==> src/rtl/csc_decoder.sv <==
// -----------------------------------------------------------------------------
// csc_decoder
//
// Rebuilds one dense, column-major activation matrix from the CSC-encoded iact
// streams and emits it one signed element per cycle, zero-filling the holes.
//
//   Address stream: start pointer of columns 1..W-1 (column 0 always starts at
//                   data word 0), all-ones marks an empty column, 0 terminates.
//   Data stream   : {value, row} words, ended by a {0,0} terminator word.
//
// Ports
//   clock, reset          system clock, synchronous active-high reset
//   start                 one-cycle pulse, begins a vector (only honoured idle)
//   matrix_height/width   H rows and W columns, latched at start
//   address_in_*          pointer stream (ready is combinational)
//   data_in_*             data word stream (ready is combinational)
//   dense_out_*           dense element stream with its row/col coordinates
//   dense_last            marks element (H-1, W-1)
//   busy                  high from start until vector_done
//   vector_done           one-cycle pulse once the data terminator is consumed
//   decode_error          sticky malformed-stream flag, cleared on start/reset
//
// The element stream has a single output register. A new element is loaded
// whenever that register is empty or being drained in the same cycle, which
// keeps one element per cycle under continuous ready and holds the presented
// element stable while dense_out_ready is low.
// -----------------------------------------------------------------------------
module csc_decoder #(
  parameter int ADDR_WIDTH  = 7,
  parameter int COUNT_WIDTH = 4,
  parameter int DATA_WIDTH  = 8,
  parameter int MAX_COLS    = 31
) (
  input  logic                              clock,
  input  logic                              reset,
  input  logic                              start,
  input  logic [4:0]                        matrix_height,
  input  logic [4:0]                        matrix_width,
  output logic                              address_in_ready,
  input  logic                              address_in_valid,
  input  logic [ADDR_WIDTH-1:0]             address_in,
  output logic                              data_in_ready,
  input  logic                              data_in_valid,
  input  logic [DATA_WIDTH+COUNT_WIDTH-1:0] data_in,
  input  logic                              dense_out_ready,
  output logic                              dense_out_valid,
  output logic signed [DATA_WIDTH-1:0]      dense_out,
  output logic [4:0]                        dense_row,
  output logic [4:0]                        dense_col,
  output logic                              dense_last,
  output logic                              busy,
  output logic                              vector_done,
  output logic                              decode_error
);

  localparam logic [ADDR_WIDTH-1:0] EMPTY_PTR = '1;

  typedef enum logic [2:0] {
    IDLE,
    LOAD,
    SEEK,
    EMIT,
    DRAIN
  } state_t;

  state_t                 state;
  logic [4:0]             h_m1;
  logic [4:0]             w_m1;
  logic [4:0]             k;
  logic [4:0]             scan;
  logic [4:0]             col;
  logic [4:0]             row;
  logic [ADDR_WIDTH-1:0]  data_idx;
  logic [ADDR_WIDTH-1:0]  next_ptr;
  logic                   term_seen;
  // Entry j holds the start pointer of column j+1.
  logic [ADDR_WIDTH-1:0]  ptr_table [MAX_COLS];

  function automatic logic ptr_is_empty(input logic [ADDR_WIDTH-1:0] p);
    return p == EMPTY_PTR;
  endfunction

  logic signed [DATA_WIDTH-1:0] head_val;
  logic [4:0]                   head_row;
  logic                         head_term;
  logic                         exhausted;
  logic                         hit;
  logic                         late;
  logic                         produce;
  logic                         slot_free;
  logic                         pop;
  logic                         row_last;
  logic                         col_last;

  assign head_val  = data_in[DATA_WIDTH+COUNT_WIDTH-1 -: DATA_WIDTH];
  assign head_row  = 5'(data_in[COUNT_WIDTH-1:0]);
  assign head_term = (head_val == '0);

  // The current column has no words left once the next column's start
  // pointer is reached, or the stream head is already the terminator.
  assign exhausted = (data_idx == next_ptr) | (data_in_valid & head_term);
  assign hit       = data_in_valid & ~exhausted & (head_row == row);
  // A head word whose row is behind the cursor can never be placed.
  assign late      = data_in_valid & ~exhausted & (head_row < row);
  // Without a head word we cannot tell a hole from a hit, so wait.
  assign produce   = exhausted | (data_in_valid & ~late);
  assign slot_free = ~dense_out_valid | dense_out_ready;
  assign row_last  = (row == h_m1);
  assign col_last  = (col == w_m1);

  always_comb begin
    address_in_ready = 1'b0;
    data_in_ready    = 1'b0;
    case (state)
      LOAD:    address_in_ready = 1'b1;
      EMIT:    data_in_ready    = (hit & slot_free) | late;
      DRAIN:   data_in_ready    = ~term_seen;
      default: ;
    endcase
  end

  assign pop = data_in_valid & data_in_ready;

  always_ff @(posedge clock) begin
    if (reset) begin
      state           <= IDLE;
      h_m1            <= '0;
      w_m1            <= '0;
      k               <= '0;
      scan            <= '0;
      col             <= '0;
      row             <= '0;
      data_idx        <= '0;
      next_ptr        <= EMPTY_PTR;
      term_seen       <= 1'b0;
      dense_out_valid <= 1'b0;
      dense_out       <= '0;
      dense_row       <= '0;
      dense_col       <= '0;
      dense_last      <= 1'b0;
      busy            <= 1'b0;
      vector_done     <= 1'b0;
      decode_error    <= 1'b0;
      for (int i = 0; i < MAX_COLS; i++) ptr_table[i] <= EMPTY_PTR;
    end else begin
      vector_done <= 1'b0;
      if (dense_out_valid & dense_out_ready) dense_out_valid <= 1'b0;

      case (state)
        // ---- idle: wait for start, latch geometry, clear pointer table ----
        IDLE: begin
          if (start) begin
            h_m1         <= matrix_height - 5'd1;
            w_m1         <= matrix_width - 5'd1;
            k            <= '0;
            col          <= '0;
            row          <= '0;
            data_idx     <= '0;
            term_seen    <= 1'b0;
            decode_error <= 1'b0;
            busy         <= 1'b1;
            for (int i = 0; i < MAX_COLS; i++) ptr_table[i] <= EMPTY_PTR;
            state        <= LOAD;
          end
        end

        // ---- load: capture column start pointers until the 0 terminator ----
        LOAD: begin
          if (address_in_valid) begin
            if (address_in == '0) begin
              col   <= '0;
              scan  <= '0;
              state <= SEEK;
            end else if (k < w_m1) begin
              ptr_table[k] <= address_in;
              k            <= k + 5'd1;
            end else begin
              decode_error <= 1'b1;
            end
          end
        end

        // ---- seek: find the next non-empty column start after this column ----
        SEEK: begin
          if (!ptr_is_empty(ptr_table[scan])) begin
            next_ptr <= ptr_table[scan];
            row      <= '0;
            state    <= EMIT;
          end else if (scan == w_m1) begin
            next_ptr <= EMPTY_PTR;
            row      <= '0;
            state    <= EMIT;
          end else begin
            scan <= scan + 5'd1;
          end
        end

        // ---- emit: one dense element per free output slot ----
        EMIT: begin
          if (pop) data_idx <= data_idx + ADDR_WIDTH'(1);
          if (late) decode_error <= 1'b1;
          if (produce & slot_free) begin
            dense_out_valid <= 1'b1;
            dense_out       <= hit ? head_val : '0;
            dense_row       <= row;
            dense_col       <= col;
            dense_last      <= row_last & col_last;
            if (row_last) begin
              row <= '0;
              if (col_last) begin
                state <= DRAIN;
              end else begin
                col   <= col + 5'd1;
                scan  <= col + 5'd1;
                state <= SEEK;
              end
            end else begin
              row <= row + 5'd1;
            end
          end
        end

        // ---- drain: consume up to the data terminator, then finish ----
        DRAIN: begin
          if (pop) begin
            data_idx <= data_idx + ADDR_WIDTH'(1);
            if (head_term) term_seen    <= 1'b1;
            else           decode_error <= 1'b1;
          end
          // Finish only once the last element has also left the output slot.
          if ((term_seen | (pop & head_term)) & slot_free) begin
            term_seen   <= 1'b0;
            busy        <= 1'b0;
            vector_done <= 1'b1;
            state       <= IDLE;
          end
        end

        default: state <= IDLE;
      endcase
    end
  end

endmodule

==> config.mk <==
export PLATFORM = ihp-sg13g2
export DESIGN_NAME = csc_decoder
export DESIGN_NICKNAME = d
export VERILOG_FILES = /design/src/rtl/csc_decoder.sv
export SDC_FILE = /design/constraint.sdc
export NUM_CORES = 1
export LEC_CHECK = 0
export BUFFER_PORTS_ARGS = -buffer_cell sg13g2_buf_2
export CORE_MARGIN = 20
export CORE_UTILIZATION = 30
export DETAILED_ROUTE_END_ITERATION = 10
export GPL_TIMING_DRIVEN = 0
export PLACE_DENSITY = 0.54
export SYNTH_ARGS = -nofsm -noshare
export SYNTH_HDL_FRONTEND = slang
export SYNTH_SLANG_ARGS = --single-unit
==> constraint.sdc <==
create_clock -name clock -period 2 [get_ports clock]
set_clock_uncertainty 0.15 [all_clocks]
set_input_delay 0.4 -clock clock [delete_from_list [all_inputs] [get_ports clock]]
set_output_delay 0.4 -clock clock [all_outputs]
set_load 0.05 [all_outputs]
==> impl_metrics.csv, run 1 <==
group,metric,value,unit
cts,htreeDepth,3,
die,start_util,0.3035,
placed_design,dpl.hpwl,56280,um
worst_setup_path,critical_path_arrival,2.33,ns
routing,wl_per_cell,34.57,um
layout,final_nets,2174,
sta,drv_fanout,0,
sta,fin_ws,-0.3293,ns
yosys,synth_area_leaders,"dfrbpq_1 (49%), mux2_1 (10%), mux4_1 (6.5%), nand2b_1 (5.3%), a21oi_1 (4.7%)",
die,n_tap_cell,0,
yosys,yosysUniqueCellTypes,36,
hold_path,worst_hold_path.num_cells,2,
worst_setup_path,cp_data_required_time,2.00,ns
layout,n_antenna_cell,0,
grt,busiest_layer,"Metal2",
routing,wl_metal4,1785,um
power_and_ir_drop,power.density,436.5,nW/um^2
yosys,synthFlopType,"dfrbpq_1",
cts,cts_buffer_depth,3,
status,violations,"setup timing",
placed_design,dp_slack,-1.736,ns
layout,post-route-util,0.3849,
hold_path,holdCritStartpoint,"dense_out[3]",
routing,vias,12958,
yosys,synth_top_cell_by_area,"dfrbpq_1",
layout,drive_above_1_share,0.1672,
routing,drtIter0Drc,624,
power_and_ir_drop,p_sw,3.724,mW
worst_setup_path,critPathMaxFanout,8,
worst_setup_path,reg2reg_slack,-0.33,ns
cts,clk_pin_slew,0.03,ns
layout,seq_area,14370,sq um
layout,multiInputGateArea,12990,sq um
power_and_ir_drop,p_leak,3991,nW
run,cap_violations,0,
yosys,synth_top_area_frac,0.4882,
grt,grt_pass1_vias,13369,
layout,area_growth,26.81,%
worst_setup_path,endpoint_kind,"register",
die,io_pins,60,
sta,final_hold_viol_count,0,
sta,max_slew_margin,0.8122,
power_and_ir_drop,switching_share,0.2288,
die,row_count,82,
yosys,ys_warn_count,2,
grt,metal3_usage,0.1288,
routing,drc,0,
yosys,ys_ff_latch,293,
worst_setup_path,path_class,"register to register",
sta,period_share,1.165,
worst_setup_path,cp-start-kind,"register",
grt,grt_usage,0.07516,
cts,cts_root_buf,"buf_16",
placed_design,portBuffers,47,
yosys,synth_common_cells,"dfrbpq_1 (293), nand2b_1 (171), mux2_1 (164), a21oi_1 (151), buf_1 (116)",
die,die_x,353.0,um
grt,grt_use_metal4,0.001444,
placed_design,place_congestion,0.5148,
grt,grtUsagemetal2,0.1744,
routing,totalWireLength,74000,um
sta,grt_setup_unrepaired,"yes",
sta,worst_pin_slew,0.4709,ns
yosys,synth_seq_area_share,0.4882,
yosys,netlist_instances,1557,
routing,ant_nets,0,
sta,finalSetupViolCount,24,
yosys,synth_most_common_cell,"dfrbpq_1",
power_and_ir_drop,seqPwrFrac,0.465,
cts,cts_tree,"done",
grt,antenna_found_initial,0,
power_and_ir_drop,combinationalPowerShare,0.200,
die,core,96860,sq um
hold_path,min_to,"dense_out[3]",
worst_setup_path,reg2reg_depth,16,
sta,period_minus_slack,2.329,ns
power_and_ir_drop,clockPowerShare,0.335,
hold_path,hold_class,"register to register",
routing,wl_metal3,34860,um
layout,nFillCells,5954,
power_and_ir_drop,p_int,12.55,mW
sta,slew_violations,0,
sta,setup_tns,-6.810,ns
cts,clkLatencyLatePin,0.27,ns
sta,max_freq,429.3,MHz
yosys,netlist_area,29400,sq um
status,status,"finished with violations",
yosys,syn_avg_cell_area,18.88,sq um
grt,grt_max_degree,9,
die,die-area,124600,sq um
grt,grt_first_pass_wirelength,106100,um
cts,numCtsBuffers,46,
grt,grt_overflow,0,
routing,drtPass1Iterations,5,
routing,vias_per_cell,6.052,
cts,clkSinkCount,293,
die,die_h,353.0,um
routing,metal2_length,37360,um
worst_setup_path,r2r-end,"next_ptr[5]",
power_and_ir_drop,worst_ir_drop_vdd,0.007471,V
[registers in the layout (all words and copies together) (netlist names), 3 cells and up, named ones only]
name,cells
ptr_table,217
dense_row,5
h_m1,5
dense_out,8
dense_col,5
k,5
data_idx,7
state,3
row,5
col,5
w_m1,5
scan,5
next_ptr,7
[layout by cell type, fill, tap and decap left out, drive strengths merged]
master,instances
buf,484
or4,9
nor3,111
nand2,64
and3,5
nand4,11
and2,16
mux4,50
nor4,26
a221oi,11
nor2,77
xor2,11
tiehi,293
xnor2,23
dfrbpq,293
or2,8
and4,3
inv,32
a21oi,152
a21o,4
nand3b,9
mux2,164
or3,3
o21ai,52
nand2b,171
nand3,29
a22oi,8
nor2b,22
[power groups by stage]
stage	combinational, mW	clock (mW)	sequential (mW)
6_report	3.25	5.46	7.57
5_1_grt	3.50	5.74	7.57
4_1_cts	2.89	5.52	7.55
3_5_place_dp	2.61	0	7.61
3_3_place_gp	2.42	0	7.61
2_1_floorplan	1.69	0	7.62
[metrics by stage]
step | hold WS (ns) | instance area (sq um) | std cells | total power [mW]
6_report | 0.1442 | 37280 | 2141 | 16.27
5_1_grt | 0.1333 | 37280 | 2141 | 16.81
4_1_cts | 0.1231 | 36060 | 2098 | 15.97
3_5_place_dp | 0.1387 | 32710 | 2001 | 10.22
3_3_place_gp | 0.1308 | 31940 | 1896 | 10.02
2_1_floorplan | 0.1408 | 31520 | 1849 | 9.310
[critical path: stages (launching register included)]
cell	delay, ns
dfrbpq_2	0.22
buf_16	0.09
buf_16	0.08
buf_16	0.08
buf_16	0.07
mux4_1	0.24
a221oi_1	0.36
a221oi_1	0.15
buf_2	0.12
nand4_1	0.07
o21ai_1	0.08
buf_4	0.10
buf_1	0.08
buf_8	0.09
buf_16	0.08
nor3_1	0.09
a21oi_1	0.05
[cells by family (layout without fill, tap and decap cells)]
kind of cell	after synthesis	in the layout	share of synthesized area
and+or+nand+nor	564	564	0.1771
DFF	293	293	0.4882
AOI/OAI and AO/OA	227	227	0.07325
buffers and inverters	224	516	0.07832
muxes	214	214	0.1660
xor gates and xnor gates	34	34	0.01679
other	1	293	0.0002469
[routing by layer]
layer,part of all wire,vias to the layer above
Metal5,0,-
Metal4,0.024,0
Metal3,0.47,213
Metal2,0.50,6184
Metal1,-,6561
[how the worst max path moves through the flow]
stage	from	end	slack, ns
global placement	register	register	-0.56
finish	register	next_ptr[5]	-0.33
CTS	register	scan[4]	-0.26
detailed placement	register	next_ptr[5]	-1.74
global route	register	register	-0.44
floorplan	register	register	0.11
[cell type report]
| class | count | share of cell area |
|---|---|---|
| flip-flops and latches | 293 | 0.3854 |
| clock buffers | 50 | 0.06025 |
| repair buffers | 258 | 0.08147 |
| multi-input cells | 1039 | 0.3485 |
| plain buffers | 176 | 0.06196 |
| inverters | 32 | 0.005451 |
| tie cells | 293 | 0.05704 |
[what timing repair did]
action / in CTS / in global routing
resized for setup: 152 / 142
hold buffers: 0 / 0
setup buffers: 57 / 53
pin swaps: 35 / 41
endpoints found under the setup margin: 264 / 265
Note: power is estimated with default switching activity, not from simulation.
==> inputs of run 2 (changes only) <==
Settings changed: ABC_AREA from default to 1, BUFFER_PORTS_ARGS -buffer_cell sg13g2_buf_2 to -buffer_cell sg13g2_buf_4, PLACE_DENSITY 0.54 to 0.52.
Clock period 2 ns to 2.8 ns, I/O delays scaled along.
==> run 2 against run 1 <==
The run now ends clean; critical path depth increased by 8; final cell count increased by 2.2%; hold slack got worse by 0.0074 ns; flip-flop and latch count unchanged; synthesized cell count increased by 9.8%; global-route usage increased by 0.57 points; design area decreased by 11%; critical path type unchanged; largest cell class unchanged; highest routed layer is now Metal5.
==> impl_metrics.csv, run 2 <==
group,metric,value,unit
hold_path,hold_class,"register to register",
routing,vias,13124,
routing,wl_per_cell,33.17,um
sta,holdWs,0.1368,ns
die,io_pins,60,
grt,antenna_found_initial,0,
routing,drc,0,
yosys,netlist_instances,1709,
yosys,synth_area_leaders,"dfrbpq_1 (53%), a22oi_1 (9.7%), inv_1 (5.5%), nand3_1 (4.7%), nand2_1 (4.5%)",
sta,period_share,0.9374,
layout,layout_common_cells,"dfrbpq_1 (293), tiehi (293), inv_1 (278), a22oi_1 (244), nand2_1 (170)",
yosys,synth_top_cell_by_area,"dfrbpq_1",
sta,final_hold_viol_count,0,
sta,period_minus_slack,2.625,ns
routing,drtIter0Drc,719,
die,die_x,341.4,um
yosys,ys_ff_latch,293,
placed_design,place_congestion,0.4792,
cts,clk_pin_slew,0.02,ns
status,status,"finished clean",
routing,ant_nets,0,
layout,final_nets,2221,
worst_setup_path,critPathMaxFanout,8,
worst_setup_path,path_class,"register to register",
sta,drv_fanout,0,
placed_design,placed_cell_area,30760,sq um
worst_setup_path,slowest_stage,"nand3_1",
yosys,synth_seq_area_share,0.5269,
yosys,synthFlopType,"dfrbpq_1",
placed_design,dpl.hpwl,57440,um
layout,reg_top3,"ptr_table (217), dense_out (8)",
layout,largest-register,"ptr_table",
grt,grt_overflow,0,
sta,finalSetupViolCount,0,
cts,cts_buffer_depth,3,
cts,numCtsBuffers,46,
cts,cts_root_buf,"buf_16",
yosys,synth_common_cells,"dfrbpq_1 (293), inv_1 (277), a22oi_1 (244), nand2_1 (170), nand3_1 (140)",
worst_setup_path,critical_path_arrival,2.61,ns
layout,multiInputGateArea,9732,sq um
layout,n_antenna_cell,0,
cts,clkSinkCount,293,
layout,fin_area,33080,sq um
die,n_tap_cell,0,
worst_setup_path,cp_data_required_time,2.79,ns
sta,slew_violations,0,
sta,worst_pin_slew,0.4932,ns
grt,grt_pass1_vias,13561,
cts,cts_hold_buf,0,
yosys,netlist_area,27250,sq um
die,core,89870,sq um
grt,grt_usage,0.08085,
run,cap_violations,0,
die,die-area,116500,sq um
power_and_ir_drop,worst_ir_drop_vdd,0.006275,V
grt,grt_max_degree,9,
layout,seq_area,14350,sq um
layout,nFillCells,5817,
die,start_util,0.3032,
routing,vias_per_cell,5.995,
worst_setup_path,path_common_cell,"nand2_2",
worst_setup_path,max_stage_delay,0.21,ns
power_and_ir_drop,p_leak,3715,nW
sta,setup_tns,0,ns
routing,metal2_length,34260,um
yosys,yosysUniqueCellTypes,36,
worst_setup_path,endpoint_kind,"register",
worst_setup_path,cp_top_family,"buffers and inverters",
routing,totalWireLength,72620,um
worst_setup_path,crit_buf_inv,11,
routing,drtPass1Iterations,6,
yosys,synth_top_area_frac,0.5269,
worst_setup_path,crit_chain,"buf_16, buf_8, inv_16, buf_4, nand2_2, buf_8, buf_4, inv_8, buf_16, buf_4, nand2_1, nand3_1, nand3_1, nand3_1, nand2_2, nand2_2, nor2_2, nand2_2, nand2_2, nand2_1, buf_4, buf_2, o21ai_1, a21oi_2",
sta,grt_setup_unrepaired,"no",
sta,max_freq,381.0,MHz
placed_design,portBuffers,58,
worst_setup_path,cp-start-kind,"register",
grt,grt_first_pass_wirelength,105100,um
layout,area_growth,21.41,%
die,die_h,341.4,um
routing,wl_metal3,35330,um
layout,largest_register_ffs,217,
die,row_count,79,
cts,clkLatencyLatePin,0.29,ns
power_and_ir_drop,power.density,366.4,nW/um^2
routing,wl_metal4,2961,um
yosys,syn_avg_cell_area,15.94,sq um
yosys,synth_most_common_cell,"dfrbpq_1",
cts,cts_tree,"done",
layout,drive_above_1_share,0.1466,
yosys,ys_warn_count,2,
cts,htreeDepth,3,
sta,max_slew_margin,0.8033,
## run 2: changes by cell type in the layout (fill, tap and decap cells not counted), sizes merged, moves of 111 or more
| cell | previous run | this run |
|---|---|---|
| inv | 32 | 301 |
| a22oi | 8 | 244 |
| buf | 484 | 285 |
| mux2 | 164 | 0 |
| nand2b | 171 | 9 |
| nand2 | 64 | 194 |
| nand3 | 29 | 140 |
## run 2: final timing paths
check        slack, ns               to       startpoint  cells after the start
max               0.18         register         register                     24
min               0.14  ptr_table[1][4]  ptr_table[1][4]                      2
max reg2reg       0.18         register         register                     24
min reg2reg       0.14  ptr_table[1][4]  ptr_table[1][4]                      2
## run 2: kinds of logic after synthesis
kind of cell | count (synthesis) | share of synthesized area
simple gates | 529 | 0.1690
buf+inv | 398 | 0.1160
flops | 293 | 0.5269
compound gates | 464 | 0.1750
xor+xnor | 24 | 0.01279
other cells | 1 | 0.0002664
## run 2: power by group
group          total [mW]  switching (mW)  internal, mW
registers            5.63           0.113          5.52
clock network        3.87            1.32          2.55
logic                2.62            1.70         0.917
## run 2: per-layer routing
layer,vias to the layer above,part of all wire,GRT usage
Metal1,6651,-,-
Metal5,-,0.0010,0
Metal3,356,0.49,0.1452
Metal4,12,0.041,0.001958
Metal2,6105,0.47,0.1792
## run 2: area by class of cell
class                      count  area share
sequential                   293      0.4339
buffer                        99     0.04272
inverter                     299     0.05282
tie                          293     0.06428
multi-input combinational   1017      0.2942
timing repair buffer         137     0.04453
clock inverter                 2   0.0003839
clock buffer                  49     0.06719
## run 2: tightest hold or removal path: stages (launching register included)
cell and delay, ns:
dfrbpq_1 0.17, inv_1 0.03, a22oi_1 0.05
## run 2: stage by stage
stage | setup slack [ns] | std cells | total power, mW | util
after floorplan | 0.8619 | 2001 | 7.329 | -
after global placement | 0.2534 | 2059 | 8.089 | 0.3361
after detailed placement | -0.6920 | 2135 | 8.220 | 0.3423
after CTS | 0.007985 | 2186 | 12.11 | 0.3675
after global routing | 0.008545 | 2189 | 12.55 | 0.3681
final | 0.1754 | 2189 | 12.12 | 0.3681
## run 2: timing repair
item | CTS | global route
pin swaps | 1 | 2
setup endpoints to repair | 25 | 21
gates resized for setup | 9 | 8
setup buffers | 0 | 3
==> inputs of run 3 (changes only) <==
Settings changed: RECOVER_POWER from default to 50, SKIP_LAST_GASP from default to 1.
==> run 3 against run 2 <==
First-iteration DRC count up 10%; hold slack barely moved; combinational power shrank 2%; total power down 0.44%; sequential power barely moved; routed wire length about the same; register-to-register slack hardly changed; via count rose by 0.29%; non-clock buffer count is the same; clock power hardly changed; final cell count stayed put; flip-flop and latch count stayed put; critical path type unchanged.
==> impl_metrics.csv, run 3 (synthesis gave the netlist of run 2 again) <==
group,metric,value,unit
layout,layout_common_cells,"dfrbpq_1 (293), tiehi (293), inv_1 (282), a22oi_1 (244), nand2_1 (175)",
layout,largest_register_ffs,217,
die,die-area,116500,sq um
die,n_tap_cell,0,
routing,drtIter0Drc,793,
layout,drive_above_1_share,0.1169,
sta,finalSetupViolCount,0,
sta,setup_tns,0,ns
layout,largest-register,"ptr_table",
placed_design,dp_slack,-0.6920,ns
worst_setup_path,endpoint_kind,"register",
sta,fin_ws,0.1761,ns
routing,vias,13162,
grt,antenna_found_initial,0,
sta,grt_setup_unrepaired,"no",
run,cap_violations,0,
layout,n_antenna_cell,0,
power_and_ir_drop,power,12.07,mW
status,status,"finished clean",
worst_setup_path,cp_data_required_time,2.79,ns
worst_setup_path,critPathMaxFanout,8,
die,die_h,341.4,um
worst_setup_path,cp-start-kind,"register",
layout,reg_top3,"ptr_table (217), dense_out (8)",
sta,period_share,0.9371,
routing,ant_nets,0,
grt,grt_pass1_vias,13561,
placed_design,portBuffers,58,
routing,vias_per_cell,6.013,
layout,area_growth,20.16,%
sta,max_freq,381.1,MHz
sta,period_minus_slack,2.624,ns
sta,worst_pin_slew,0.4994,ns
worst_setup_path,path_class,"register to register",
grt,grt_first_pass_wirelength,105100,um
routing,totalWireLength,72610,um
layout,final_nets,2221,
grt,grt_overflow,0,
sta,drv_fanout,0,
cts,cts_root_buf,"buf_16",
routing,wl_per_cell,33.17,um
cts,cts_tree,"done",
cts,htreeDepth,3,
cts,clk_pin_slew,0.02,ns
routing,drc,0,
worst_setup_path,critical_path_arrival,2.61,ns
sta,slew_violations,0,
hold_path,hold_class,"register to register",
cts,cts_hold_buf,0,
cts,clkSinkCount,293,
grt,grt_max_degree,9,
power_and_ir_drop,power.density,368.5,nW/um^2
layout,fin_area,32740,sq um
die,core,89870,sq um
die,start_util,0.3032,
placed_design,dpl.hpwl,57440,um
power_and_ir_drop,p_leak,3721,nW
die,die_x,341.4,um
die,row_count,79,
sta,holdWs,0.1368,ns
placed_design,post-place-cells,2135,
layout,post-route-util,0.3643,
routing,drtPass1Iterations,5,
placed_design,placed_cell_area,30760,sq um
cts,cts_buffer_depth,3,
placed_design,place_congestion,0.4792,
layout,fin_cells,2189,
sta,max_slew_margin,0.8008,
die,io_pins,60,
cts,clkLatencyLatePin,0.29,ns
grt,grt_usage,0.08085,
cts,numCtsBuffers,46,
power_and_ir_drop,worst_ir_drop_vdd,0.006186,V
sta,final_hold_viol_count,0,
## run 3: cell types whose count changed in the layout (fill, tap and decap cells not counted), sizes merged
cell and change:
buf -2, dlygate4sd2 +2
## run 3: area by class of cell
type	instances	area, sq um
Buffer	99	1366
Clock buffer	49	2223
Clock inverter	2	12.70
Fill cell	5858	57130
Inverter	299	1740
Multi-Input combinational cell	1017	9622
Sequential cell	293	14350
Tie cell	293	2126
Timing Repair Buffer	137	1299
## run 3: power breakdown
part / switching (mW) / internal (mW)
combinational: 1.70 / 0.873
clock: 1.32 / 2.55
sequential: 0.110 / 5.52
## run 3: what timing repair did
| item | in CTS | in global routing |
|---|---|---|
| pin swaps | 1 | 2 |
| setup buffers | 0 | 3 |
| gates resized for setup | 9 | 8 |
| endpoints found under the setup margin | 25 | 21 |
## run 3: layer usage
layer | global-route usage | wire length [um] | vias up
Metal1 | - | - | 6654
Metal2 | 0.1792 | 34490 | 6139
Metal3 | 0.1452 | 35330 | 361
Metal5 | 0 | 79 | -
Metal4 | 0.001958 | 2711 | 8
## run 3: path summary, 6_finish.rpt
path	startpoint	endpoint	slack (ns)	depth (start not counted)
setup / recovery	register	register	0.18	20
hold / removal	ptr_table[1][4]	ptr_table[1][4]	0.14	2
setup reg to reg	register	register	0.18	20
hold reg to reg	ptr_table[1][4]	ptr_table[1][4]	0.14	2
## run 3: worst max-delay path: stages, from the launching register on
cell and delay [ns]:
dfrbpq_1 0.20, buf_16 0.10, inv_16 0.03, buf_8 0.07, buf_1 0.28, buf_8 0.16
buf_1 0.24, nand3_1 0.13, nand3_1 0.08, nand3_1 0.14, nand3_1 0.15, nand3_1 0.11
nor2_2 0.09, nand2_2 0.07, nand2_2 0.05, nand2_1 0.06, buf_4 0.08, buf_2 0.10
nor2_1 0.06, a21oi_1 0.04, nor2_1 0.08
